File: config.mk
export PLATFORM = ihp-sg13g2
export DESIGN_NAME = fpconv_int_mod
export DESIGN_NICKNAME = d
export VERILOG_FILES = /design/src/rtl/fpconv_int_mod_pkg.sv /design/src/rtl/fpconv_int_mod_rshift.sv /design/src/rtl/fpconv_int_mod.sv
export SDC_FILE = /design/constraint.sdc
export NUM_CORES = 1
export LEC_CHECK = 0
export BUFFER_PORTS_ARGS = -buffer_cell sg13g2_buf_2
export CORE_MARGIN = 30
export CORE_UTILIZATION = 67
export DETAILED_ROUTE_END_ITERATION = 10
export HOLD_SLACK_MARGIN = 0.03
export PLACE_DENSITY = 0.93
export SLEW_MARGIN = 20
export SYNTH_ARGS = -nofsm -noshare
export SYNTH_HDL_FRONTEND = slang
export SYNTH_SLANG_ARGS = --single-unit
File: constraint.sdc
create_clock -name clk -period 4.8 [get_ports clk]
set_input_delay 1.44 -clock clk [delete_from_list [all_inputs] [get_ports clk]]
set_output_delay 1.44 -clock clk [all_outputs]
set_load 0.005 [all_outputs]
File: src/rtl/fpconv_int_mod_pkg.sv
// Shared constants and types for the float-to-integer converter.
package fpconv_int_mod_pkg;

  // Operand layout codes for the atyp input
  localparam logic [1:0] PTYPE_SNGL = 2'd0;
  localparam logic [1:0] PTYPE_DBL  = 2'd1;
  localparam logic [1:0] PTYPE_EXT  = 2'd2;

  // Internal exponent bias and invalid-result patterns
  localparam logic [15:0] FPCI_BIAS      = 16'h7fff;
  localparam logic [63:0] FPCI_INDEF_S64 = 64'h8000_0000_0000_0000;
  localparam logic [63:0] FPCI_INDEF_S32 = 64'h0000_0000_8000_0000;

  // Rounding mode encoding
  typedef enum logic [1:0] {
    FPCI_RM_RNE   = 2'd0,
    FPCI_RM_DOWN  = 2'd1,
    FPCI_RM_UP    = 2'd2,
    FPCI_RM_TRUNC = 2'd3
  } fpci_rm_e;

  // Per-op controls that travel down the pipe with the operand
  typedef struct packed {
    logic     s;
    logic     is_s;
    logic     is_32;
    fpci_rm_e rm;
  } fpci_ctrl_t;

endpackage

File: src/rtl/fpconv_int_mod_rshift.sv
// Two-level 64-bit right shifter (byte step, then bit step) that also
// returns the first discarded bit (guard) and the OR of the rest (sticky).
module fpconv_int_mod_rshift (
  input  logic [63:0] data,
  input  logic [5:0]  amt,
  output logic [63:0] mag,
  output logic        guard,
  output logic        sticky
);

  // Data sits in the top half of a 128-bit window so shifted-out bits survive
  logic [127:0] byte_opts [8];
  logic [127:0] bit_opts  [8];
  logic [127:0] byte_sel;
  logic [127:0] shifted;

  genvar gi;
  generate
    for (gi = 0; gi < 8; gi++) begin : g_lvl
      assign byte_opts[gi] = {data, 64'b0} >> (8 * gi);
      assign bit_opts[gi]  = byte_sel >> gi;
    end
  endgenerate

  assign byte_sel = byte_opts[amt[5:3]];
  assign shifted  = bit_opts[amt[2:0]];

  assign mag    = shifted[127:64];
  assign guard  = shifted[63];
  assign sticky = |shifted[62:0];

endmodule

File: src/rtl/fpconv_int_mod.sv
// Three-stage float-to-integer converter: unpack, align, round/range/select.
module fpconv_int_mod
  import fpconv_int_mod_pkg::*;
#(
  parameter logic [15:0] BIAS      = FPCI_BIAS,
  parameter logic [63:0] INDEF_S64 = FPCI_INDEF_S64
) (
  input  logic        clk,
  input  logic        rst,
  input  logic        clkEn,
  input  logic        en,
  input  logic [81:0] A,
  input  logic [1:0]  atyp,
  input  logic        isS,
  input  logic        is32,
  input  logic [1:0]  rmode,
  output logic [63:0] res,
  output logic        fInv,
  output logic        fInx,
  output logic        alt
);

  // Stage 1 state
  logic        v1_reg, nan1_reg;
  fpci_ctrl_t  ctrl1_reg;
  logic [63:0] m1_reg;
  logic [16:0] n1_reg;       // two's complement, bit 16 = negative
  // Stage 2 state
  logic        v2_reg, inv2_reg, g2_reg, st2_reg;
  fpci_ctrl_t  ctrl2_reg;
  logic [63:0] mag2_reg;
  // Output state
  logic        alt_reg, inv_reg, inx_reg;
  logic [63:0] res_reg;

  // Unpack the operand according to its layout and compute the unbiased exponent
  logic        s_u;
  logic [15:0] e_u;
  logic [63:0] m_u;
  always_comb begin
    s_u = A[81];
    e_u = {A[65], A[80:66]};
    m_u = {A[64:33], A[31:0]};
    case (atyp)
      PTYPE_SNGL: begin
        s_u = A[31];
        e_u = {A[32], {7{~A[32]}}, A[30:23]};
        m_u = {1'b1, A[22:0], 40'b0};
        if (e_u == 16'h0 && A[22:0] == 23'h0) m_u = 64'h0;
      end
      PTYPE_DBL: begin
        s_u = A[64];
        e_u = {A[65], {4{~A[65]}}, A[63:53]};
        m_u = {1'b1, A[52:33], A[31:0], 11'b0};
        if (e_u == 16'h0 && A[52:33] == 20'h0 && A[31:0] == 32'h0) m_u = 64'h0;
      end
      default: ;
    endcase
  end

  // Stage 1 registers: unpacked operand, special-value class, exponent
  always_ff @(posedge clk) begin
    if (rst) begin
      v1_reg    <= 1'b0;
      nan1_reg  <= 1'b0;
      ctrl1_reg <= '0;
      m1_reg    <= '0;
      n1_reg    <= '0;
    end else if (clkEn) begin
      v1_reg    <= en;
      nan1_reg  <= (e_u == 16'hffff);
      ctrl1_reg <= '{s: s_u, is_s: isS, is_32: is32, rm: fpci_rm_e'(rmode)};
      m1_reg    <= m_u;
      n1_reg    <= {1'b0, e_u} - {1'b0, BIAS};
    end
  end

  // Alignment: shift by 63 - n, which for 0 <= n <= 63 is ~n[5:0]
  logic [63:0] sh_mag;
  logic        sh_g, sh_st;
  fpconv_int_mod_rshift u_rshift (
    .data   (m1_reg),
    .amt    (~n1_reg[5:0]),
    .mag    (sh_mag),
    .guard  (sh_g),
    .sticky (sh_st)
  );

  // Pick the integer part and guard/sticky for negative, in-range and huge exponents
  logic [63:0] mag_a;
  logic        g_a, st_a, inv_a;
  always_comb begin
    mag_a = 64'h0;
    g_a   = 1'b0;
    st_a  = 1'b0;
    inv_a = nan1_reg | (~n1_reg[16] & (|n1_reg[15:6]));
    if (n1_reg[16]) begin
      // Pure fraction: only n = -1 puts the top mantissa bit at the half position
      if (n1_reg == 17'h1ffff) begin
        g_a  = m1_reg[63];
        st_a = |m1_reg[62:0];
      end else begin
        st_a = |m1_reg;
      end
    end else if (!inv_a) begin
      mag_a = sh_mag;
      g_a   = sh_g;
      st_a  = sh_st;
    end
  end

  // Stage 2 registers: aligned magnitude and rounding bits
  always_ff @(posedge clk) begin
    if (rst) begin
      v2_reg    <= 1'b0;
      inv2_reg  <= 1'b0;
      g2_reg    <= 1'b0;
      st2_reg   <= 1'b0;
      ctrl2_reg <= '0;
      mag2_reg  <= '0;
    end else if (clkEn) begin
      v2_reg    <= v1_reg;
      inv2_reg  <= inv_a;
      g2_reg    <= g_a;
      st2_reg   <= st_a;
      ctrl2_reg <= ctrl1_reg;
      mag2_reg  <= mag_a;
    end
  end

  // Round, range-check against the target width, negate and select the result
  logic        inc;
  logic [64:0] mag_r, lim_pow;
  logic        in_range, inv_f;
  logic [63:0] val, res_next;
  always_comb begin
    case (ctrl2_reg.rm)
      FPCI_RM_RNE:  inc = g2_reg & (st2_reg | mag2_reg[0]);
      FPCI_RM_DOWN: inc = ctrl2_reg.s & (g2_reg | st2_reg);
      FPCI_RM_UP:   inc = ~ctrl2_reg.s & (g2_reg | st2_reg);
      default:      inc = 1'b0;
    endcase
    mag_r   = {1'b0, mag2_reg} + {64'h0, inc};
    lim_pow = ctrl2_reg.is_32 ? (65'h1 << 31) : (65'h1 << 63);
    if (ctrl2_reg.is_s)
      in_range = ctrl2_reg.s ? (mag_r <= lim_pow) : (mag_r < lim_pow);
    else
      in_range = ctrl2_reg.s ? (mag_r == 65'h0) : (mag_r < (lim_pow << 1));
    inv_f = inv2_reg | ~in_range;

    val = mag_r[63:0];
    if (ctrl2_reg.s && ctrl2_reg.is_s) val = ~val + 64'h1;
    if (ctrl2_reg.is_32) val[63:32] = 32'h0;

    res_next = val;
    if (inv_f) begin
      if (ctrl2_reg.is_s)
        res_next = ctrl2_reg.is_32 ? FPCI_INDEF_S32 : INDEF_S64;
      else
        res_next = ctrl2_reg.is_32 ? 64'h0000_0000_ffff_ffff : 64'hffff_ffff_ffff_ffff;
    end
  end

  // Output registers: result and flags update only for valid ops
  always_ff @(posedge clk) begin
    if (rst) begin
      alt_reg <= 1'b0;
      res_reg <= '0;
      inv_reg <= 1'b0;
      inx_reg <= 1'b0;
    end else if (clkEn) begin
      alt_reg <= v2_reg;
      if (v2_reg) begin
        res_reg <= res_next;
        inv_reg <= inv_f;
        inx_reg <= (g2_reg | st2_reg) & ~inv_f;
      end
    end
  end

  assign res  = res_reg;
  assign fInv = inv_reg;
  assign fInx = inx_reg;
  assign alt  = alt_reg;

endmodule

# Yosys cells after proc, flatten, opt, wreduce, memory -nomap -nowiden
# Index checks and enable logic that the tools add are counted.
word_totals:
  latch_bits: 0
  ram_bits: 0
  mem_count: 0
  output_inout_bits: 67
  rom_bits: 0
  elab_cells: 100
  register_bits: 228
op_classes:
  mul: 0
  magnitude_cmp: 5
  n_addsub: 3
  n_bitwise: 19
  div: 0
  mux: 30
  shifts: 0
  n_eq_ne: 5
  reduce_logical: 17
ops:
  columns: ["cell", "n"]
  rows:
  - ["128-bit binary-select mux with 3-bit select", 2]
  - ["64-bit two-way mux", 10]
  - ["128-bit two-way mux", 4]
  - ["64-bit case mux with 2 select lines", 1]
  - ["63-bit OR reduction", 2]
  - ["64-bit by 1-bit adder with 65-bit output", 1]
  - ["65-bit by 64-bit <= comparator with 1-bit output", 1]
  - ["65-bit zero test", 1]
  - ["65-bit by 64-bit < comparator with 1-bit output", 1]
  - ["65-bit < comparator", 1]
  - ["64-bit by 1-bit adder with 64-bit output (second input constant)", 1]
  - ["64-bit NOT", 1]
  - ["64-bit OR reduction", 1]
  - ["16-bit zero test", 2]
  - ["32-bit zero test", 1]
  - ["32-bit two-way mux", 1]
  - ["16-bit case mux with 2 select lines", 1]
  - ["23-bit zero test", 1]
  - ["20-bit zero test", 1]
  - ["17-bit equality test (second input constant)", 1]
  - ["16-bit by 15-bit subtractor with 17-bit output (second input constant)", 1]
  - ["16-bit equality test (second input constant)", 1]
  - ["10-bit OR reduction", 1]
  - ["1-bit two-way mux", 9]
  - ["other kinds (13)", 32]

# Longest topological paths before layout
# Gate-level depths: netlist of run 1.
logic_depth:
  word_depth: 11
  ltp_mapped: 20

# Modules after synthesis
# A second synthesis of run 1 with hierarchy kept.
unflattened:
  cells_unflattened: 2408
  area_unflattened_um2: 34760.8
by_module_without_submodules:
  columns: ["mod", "area_each_um2", "instances", "cells_per_inst"]
  rows:
  - ["fpconv_int_mod", 25282.0, 1, 1699]
  - ["fpconv_int_mod_rshift", 9478.8, 1, 709]

# Least setup slack after synthesis of run 1
# No wires, ideal clock.
synth_timing:
  kind: "input to register"
  from: "in atyp[0]"
  to: "reg n1_reg[14]"
  t_arrival_ps: 3041
  path_buffers: 4
  stages: 14
  slack_ps: 1635
  setup_time_ps: 124
  path_cell_list: "buf_2 > mux2_1 > mux2_1 > buf_2 > nand4_1 > buf_1 > nor4_1 > nand4_1 > buf_1 > nor3_2 > nand2b_1 > mux2_1 > a21oi_1 > a21oi_1"
synth_via:
  elab_chain_len: 3
  word_cells_on_any_way: 4
  cone_classes: "add/sub: 1; eq/ne: 1; mux: 1; reduce/logical: 1"
synth_lines:
  columns: ["element", "line", "source"]
  rows:
  - ["start: declaration", "fpconv_int_mod.sv:13", "input logic [1:0] atyp,"]
  - ["2-bit by 1-bit equality test with 1-bit output / 2-bit zero test (equally long branches)", "fpconv_int_mod.sv:44", "case (atyp)"]
  - ["16-bit case mux with 2 select lines (*)", "fpconv_int_mod.sv:44", null]
  - ["16-bit by 15-bit subtractor with 17-bit output (*)", "fpconv_int_mod.sv:74", "n1_reg <= {1'b0, e_u} - {1'b0, BIAS};"]
  - ["end signal: assignment", "fpconv_int_mod.sv:74", null]
  - ["end: declaration", "fpconv_int_mod.sv:27", "logic [16:0] n1_reg;"]
# Every way passes the cells marked *; elsewhere a longest branch is shown, timed or not.
# A chain may end at the register's enable or synchronous reset.

# Final worst setup path of run 1
layout_timing:
  from: "reg mag2_reg[37]"
  to: "reg res_reg[16], in the netlist res[16]"
layout_via:
  elab_chain_len: 7
  word_cells_on_any_way: 11
  cone_classes: "add/sub: 1; order compare: 3; mux: 4; bitwise: 2; reduce/logical: 1"
layout_lines:
  columns: ["element", "line", "source"]
  rows:
  - ["start: declaration", "fpconv_int_mod.sv:31", "logic [63:0] mag2_reg;"]
  - ["start signal: assignment", "fpconv_int_mod.sv:127", "mag2_reg <= mag_a;"]
  - ["64-bit by 1-bit adder with 65-bit output (*)", "fpconv_int_mod.sv:143", "mag_r = {1'b0, mag2_reg} + {64'h0, inc};"]
  - ["65-bit < comparator, or another cell as far along", "fpconv_int_mod.sv:148", "in_range = ctrl2_reg.s ? (mag_r == 65'h0) : (mag_r < (lim_pow << 1));"]
  - ["1-bit two-way mux (on tied branches)", "fpconv_int_mod.sv:148, fpconv_int_mod.sv:146", null]
  - ["1-bit two-way mux (*)", "fpconv_int_mod.sv:145", "if (ctrl2_reg.is_s)"]
  - ["1-bit NOT (*)", "fpconv_int_mod.sv:149", "inv_f = inv2_reg | ~in_range;"]
  - ["1-bit OR (*)", "fpconv_int_mod.sv:149", null]
  - ["64-bit two-way mux (*)", "fpconv_int_mod.sv:156", "if (inv_f) begin"]
  - ["end signal: assignment", "fpconv_int_mod.sv:174", "res_reg <= res_next;"]
  - ["end: declaration", "fpconv_int_mod.sv:34", "logic [63:0] res_reg;"]
# Marks and branches as above.

==> flow_summary.yaml, run 1 <==
status:
  status: "finished clean"
timing:
  setup_violations: 0
  layout_setup_ws_ns: 1.29
  fin_skew_ns: 0.0101
  slew-limit-headroom_pct: 76.4
  fmax_ghz: 0.285
  worst_hold_slack_ns: 0.295
  post-route-period-util_pct: 73.1
  tns_ns: 0
  min_period_ns: 3.51
  hold_violations: 0
  worstMarginPinSlew_ns: 0.591
  rsz0062_at_grt: "no"
  fanout_violations: 0
  slew_viol_final: 0
critical_path:
  cp_max_fo: 8
  cp.required_ns: 4.96
  timing.rr.start: "mag2_reg[37]"
  start_kind: "flop"
  regToRegSetupSlack_ns: 1.29
  setup.worst_path.class: "reg -> reg"
  arrival_ns: 3.67
  end_kind: "flop"
  rr_endpoint: "res[16]"
  reg2reg_depth: 11
cells_and_area:
  final_area_um2: 37600
  area_growth_pct: 7.67
  diodes: 0
  drive_above_1_share_pct: 8.70
  layout.nets: 2826
clock_network:
  htree_levels: 3
  cts_tree: "built"
  clk_latency_ns: 0.30
  clk_pin_slew_ns: 0.03
  ctsHoldBuffers: 0
  cts_root_buffer: "buf_8"
  clock_path_buffers: 3
  cts_resized: 0
  cts_setup_buffers: 0
  numCtsBuffers: 38
  cts.sinks: 228
drt:
  drt_first_iter_violations: 2045
  drt_drc_violations_left: 0
  avgRoutedWirePerCell_um: 30.8
  wl_um: 84400
  routed_via_density: 7.26
  vias: 19900
  antenna_left: 0
  drtPass1Iterations: 7
global_route:
  grt_overflow: 0
  antenna_found_initial: 0
  grt_pass1_wl_um: 129000
  grt.total_usage_pct: 12.8
  first_global_vias: 18700
  grt_max_degree: 9
logic_synthesis:
  syn_inst: 2433
  synth.avg_cell_area_um2: 14.3
  yosysTopAreaCellShare_pct: 32.0
  synth_area_um2: 34900
  synthFlopType: "dfrbpq_1"
  synth.yosys.seq_area_share_pct: 32.0
  yosys-top-cells-area: "dfrbpq_1, mux2_1, nor2_1"
  synthDistinctLibCells: 41
  ys_ff_latch: 228
  synth_top_area_cell: "dfrbpq_1"
  yosys_warnings: 1
place:
  preCtsSetupSlack_ns: 1.08
  hpwl_um: 67600
  io_buffers: 158
  gp_congestion: 0.631
  place_area_um2: 35900
floorplanning:
  die_h_um: 288
  io_pins: 159
  start_util_pct: 67.6
  core_um2: 51600
  n_tap_cell: 0
  chipWidth_um: 288
  dieArea_um2: 83100
  rows: 60
power:
  powerDensity_nw_per_um2: 138
  ir_worst_vdd_uv: 3350
  p_leak_uw: 1.12
run:
  maxCapViolations: 0
worst_hold_path:
  hold_start: "res[31]"
  hold_end: "res[31]"
  hold_path_depth: 2
  min_path_type: "reg -> reg"
## where the power goes
part,switching (uW),internal [uW]
sequential,78.0,2670
clock,575,1110
combinational,441,326
## logic make-up (layout without fill, tap and decap cells)
logic type | after synthesis | count (layout) | share of synthesized area [%]
buffers and inverters | 439 | 515 | 12.2
xor gates and xnor gates | 90 | 90 | 3.74
AOI/OAI and AO/OA | 537 | 537 | 16.3
DFF | 228 | 228 | 32.0
muxes | 199 | 199 | 12.2
and+or+nand+nor | 939 | 939 | 23.5
other | 1 | 228 | 0.0208
## critical path, stage by stage, from the launching register on
cell and delay, ns:
dfrbpq_1 0.29, nand4_1 0.47, nor4_1 0.29, nand4_1 0.48, or3_1 0.31, a221oi_1 0.16
and4_1 0.22, a21oi_2 0.10, a221oi_1 0.48, nand2b_2 0.24, buf_1 0.22, nand2_1 0.11
## through the flow
stage          utilization (%)  total power, uW  std cells
2_1_floorplan                -             3320       2660
3_3_place_gp              69.6             3460       2694
3_5_place_dp              69.6             3500       2694
4_1_cts                   72.8             5170       2736
5_1_grt                   72.8             5330       2736
6_report                  72.8             5200       2736
## worst max path at each step
stage / startpoint / endpoint / slack [ns] / depth (start not counted)
floorplan: atyp[0] / n1_reg[14] / 1.64 / 14
global placement: atyp[0] / n1_reg[14] / 1.17 / 12
detailed placement: atyp[0] / n1_reg[14] / 1.08 / 12
CTS: mag2_reg[37] / res[16] / 1.37 / 11
global route: mag2_reg[37] / res[16] / 1.07 / 11
finish: mag2_reg[37] / res[16] / 1.29 / 11
## final cells by class
type	count	area [um^2]
clock buffer	41	1660
clock inverter	1	10.9
fill	2229	14000
inverter	68	374
multi-input combinational	1765	19500
sequential	228	11200
tie	228	1650
timing repair buffer	405	3230
## per-layer routing
layer | GRT usage (%) | vias to the layer above | share of wire (%) | wire (um)
Metal1 | - | 9113 | - | -
Metal2 | 31.4 | 9012 | 45 | 37600
Metal3 | 18.7 | 1666 | 41 | 34900
Metal4 | 2.62 | 75 | 13 | 11300
Metal5 | 0.134 | - | 0.67 | 568
## synthesized netlist by cell type (all sizes together) (58+ instances only)
| cell | n |
|---|---|
| buf | 370 |
| nor3 | 122 |
| nor2 | 296 |
| a221oi | 85 |
| mux2 | 166 |
| nand2 | 189 |
| nand3 | 58 |
| o21ai | 123 |
| dfrbpq | 228 |
| a22oi | 123 |
| a21oi | 180 |
| xnor2 | 60 |
| inv | 68 |
## cell usage in the layout (no fill, tap or decap), types with 15 or more instances in the layout
cell,instances
nor2_1,294
dfrbpq_1,228
nor3_1,115
nand4_1,48
a21oi_1,175
nor2b_1,46
inv_1,66
xor2_1,30
mux2_1,164
nor4_1,39
nand2b_1,22
buf_2,158
mux4_1,33
a21o_1,26
or3_1,15
buf_1,247
xnor2_1,60
a221oi_1,85
and2_1,48
nand2_1,177
tiehi,228
o21ai_1,123
buf_16,32
a22oi_1,123
nand3_1,58
Note: power is estimated with default switching activity, not from simulation.
==> run 2, diff against run 1 <==
- ABC_AREA: unset -> 1
- CORE_UTILIZATION: 67 -> 62
- PLACE_DENSITY: 0.93 -> 0.87
- clock period: 4.8 -> 3.5 ns (I/O delays scaled with it)
==> flow_summary.yaml, run 2 <==
place:
  gp_congestion: 0.675
  io_buffers: 158
  placed_cells: 3147
  place_area_um2: 36700
  hpwl_um: 69000
logic_synthesis:
  synth.avg_cell_area_um2: 12.4
  synthDistinctLibCells: 37
  synth.yosys.seq_area_share_pct: 33.6
  ys_ff_latch: 228
  yosys-mux-area-fraction_pct: 1.53
  yosys-top-cells-area: "dfrbpq_1, o21ai_1, nand2_1"
  syn_inst: 2691
  yosys.area_share.simple_pct: 27.0
  synth_common_cells: "nand2_1, o21ai_1, a21oi_1, nor2_1, inv_1"
  synthFlopType: "dfrbpq_1"
  synth_area_um2: 33300
  synth_comb_area_leader: "simple AND/OR/NAND/NOR gates"
  synth_xor_area_share_pct: 4.75
  yosys_warnings: 1
  synth_top_area_cell: "dfrbpq_1"
  synth.most_common_cell: "nand2_1"
  synth_compound_area_share_pct: 23.3
  yosysTopAreaCellShare_pct: 33.6
timing:
  setup_violations: 0
  hold_violations: 0
  post-route-period-util_pct: 95.6
  worstMarginPinSlew_ns: 0.339
  fmax_ghz: 0.299
  fin_skew_ns: 0.0207
  fanout_violations: 0
  min_period_ns: 3.34
  worst_hold_slack_ns: 0.296
  slew_viol_final: 0
  slew-limit-headroom_pct: 86.5
floorplanning:
  chipWidth_um: 292
  rows: 61
  start_util_pct: 62.4
  die_h_um: 292
  dieArea_um2: 85100
  core_um2: 53300
  io_pins: 159
  n_tap_cell: 0
critical_path:
  setup.worst_path.class: "reg -> reg"
  start_kind: "flop"
  critPathSlowestCell: "dfrbpq_1"
  max_stage_delay_ns: 0.19
  arrival_ns: 3.51
  cp_max_fo: 8
  path_common_cell: "nand2_1"
  end_kind: "flop"
  cp.required_ns: 3.67
  critPathBufInv: 7
  crit_family: "simple AND/OR/NAND/NOR gates"
cells_and_area:
  diodes: 0
  final_common_cell: "nand2_1"
  regArea_um2: 11200
  nFillCells: 2526
  layout.nets: 3311
  area_growth_pct: 16.5
  drive_above_1_share_pct: 10.8
  final_area_um2: 38800
  multi_input_area_um2: 18900
  instances_no_fill: 3222
  final_cell_mix: "nand2_1, o21ai_1, buf_1"
clock_network:
  numCtsBuffers: 38
  cts_root_buffer: "buf_8"
  clk_pin_slew_ns: 0.02
  clk_latency_ns: 0.31
  htree_levels: 3
  clock_path_buffers: 3
  cts.sinks: 228
  cts_tree: "built"
drt:
  drt_drc_violations_left: 0
  wl_um: 84700
  drt_first_iter_violations: 1994
  vias: 21300
  routed_via_density: 6.62
  avgRoutedWirePerCell_um: 26.3
  antenna_left: 0
  drtPass1Iterations: 5
  metal4_length_um: 10200
  metal3_length_um: 35200
  wl_metal2_um: 39200
global_route:
  first_global_vias: 19500
  antenna_found_initial: 0
  grt_max_degree: 9
  grt_pass1_wl_um: 127000
  grt.total_usage_pct: 12.4
  grt_overflow: 0
power:
  swShare_pct: 22.9
  seqPwrFrac_pct: 51.5
  powerDensity_nw_per_um2: 190
  p_leak_uw: 1.13
  combPwrFrac_pct: 16.6
  p_clk_share_pct: 31.8
  ir_worst_vdd_uv: 8610
  p_int_uw: 5670
  p_switching_uw: 1690
  power.total_uw: 7360
status:
  status: "finished clean"
run:
  maxCapViolations: 0
worst_hold_path:
  min_path_type: "reg -> reg"
[run 2: power by group through the flow]
stage | clock, uW | combinational, uW | sequential [uW]
after floorplan | 0 | 835 | 3770
after global placement | 0 | 1130 | 3810
after detailed placement | 0 | 1160 | 3810
after CTS | 2340 | 1170 | 3790
after global routing | 2430 | 1340 | 3800
final | 2340 | 1220 | 3790
[run 2: logic make-up (layout without fill, tap and decap cells)]
kind of cell	after synthesis	in the layout
AND/OR/NAND/NOR	1073	1073
AO/OA/AOI/OAI	784	784
buffers and inverters	468	772
flip-flops	228	228
XOR/XNOR	109	109
multiplexers	28	28
other	1	228
[run 2: what timing repair did]
| item | 4_1_cts | 5_1_grt |
|---|---|---|
| hold buffers | 0 | 0 |
| pin swaps | 4 | 16 |
| setup buffers | 3 | 29 |
| setup endpoints to repair | 54 | 70 |
| gates resized for setup | 1 | 25 |
[run 2: layout make-up]
type                    instances  share of cell area [%]
clock inverters                 1                  0.0140
repair buffers                481                    10.2
tie cells                     228                    4.27
multi-input cells            1994                    48.8
flip-flops and latches        228                    28.8
inverters                     248                    3.58
clock buffers                  42                    4.35
[run 2: metal layers]
| metal | global-route usage [%] | up-vias | share of wire, % |
|---|---|---|---|
| Metal2 | 30.5 | 9689 | 46 |
| Metal1 | - | 10100 | - |
| Metal4 | 1.97 | 47 | 12 |
| Metal3 | 18.3 | 1501 | 42 |
| Metal5 | 0 | - | 0.16 |
[run 2: per-stage QoR]
stage	utilization [%]	setup TNS, ns	setup WS [ns]
3_5_place_dp	68.8	-3.09	-0.117
2_1_floorplan	-	0	0.139
5_1_grt	72.7	-4.59	-0.153
4_1_cts	72.0	0	0.0162
6_report	72.7	0	0.155
3_3_place_gp	68.8	0	0.0332
[run 2: worst reg2reg max path: cells and delay by family, from the launching register on]
family / cells / stage delay [ns]
flops: 1 / 0.19
xor+xnor: 1 / 0.16
simple gates: 17 / 1.70
buf+inv: 7 / 0.86
compound gates: 3 / 0.30
[run 2: final timing paths]
check | startpoint | end | slack [ns] | cells past startpoint
setup reg to reg | ctrl2_reg[0] | res[32] | 0.16 | 28
setup / recovery | ctrl2_reg[0] | res[32] | 0.16 | 28
hold / removal | v1_reg | v1_reg | 0.30 | 2
hold reg to reg | v1_reg | v1_reg | 0.30 | 2
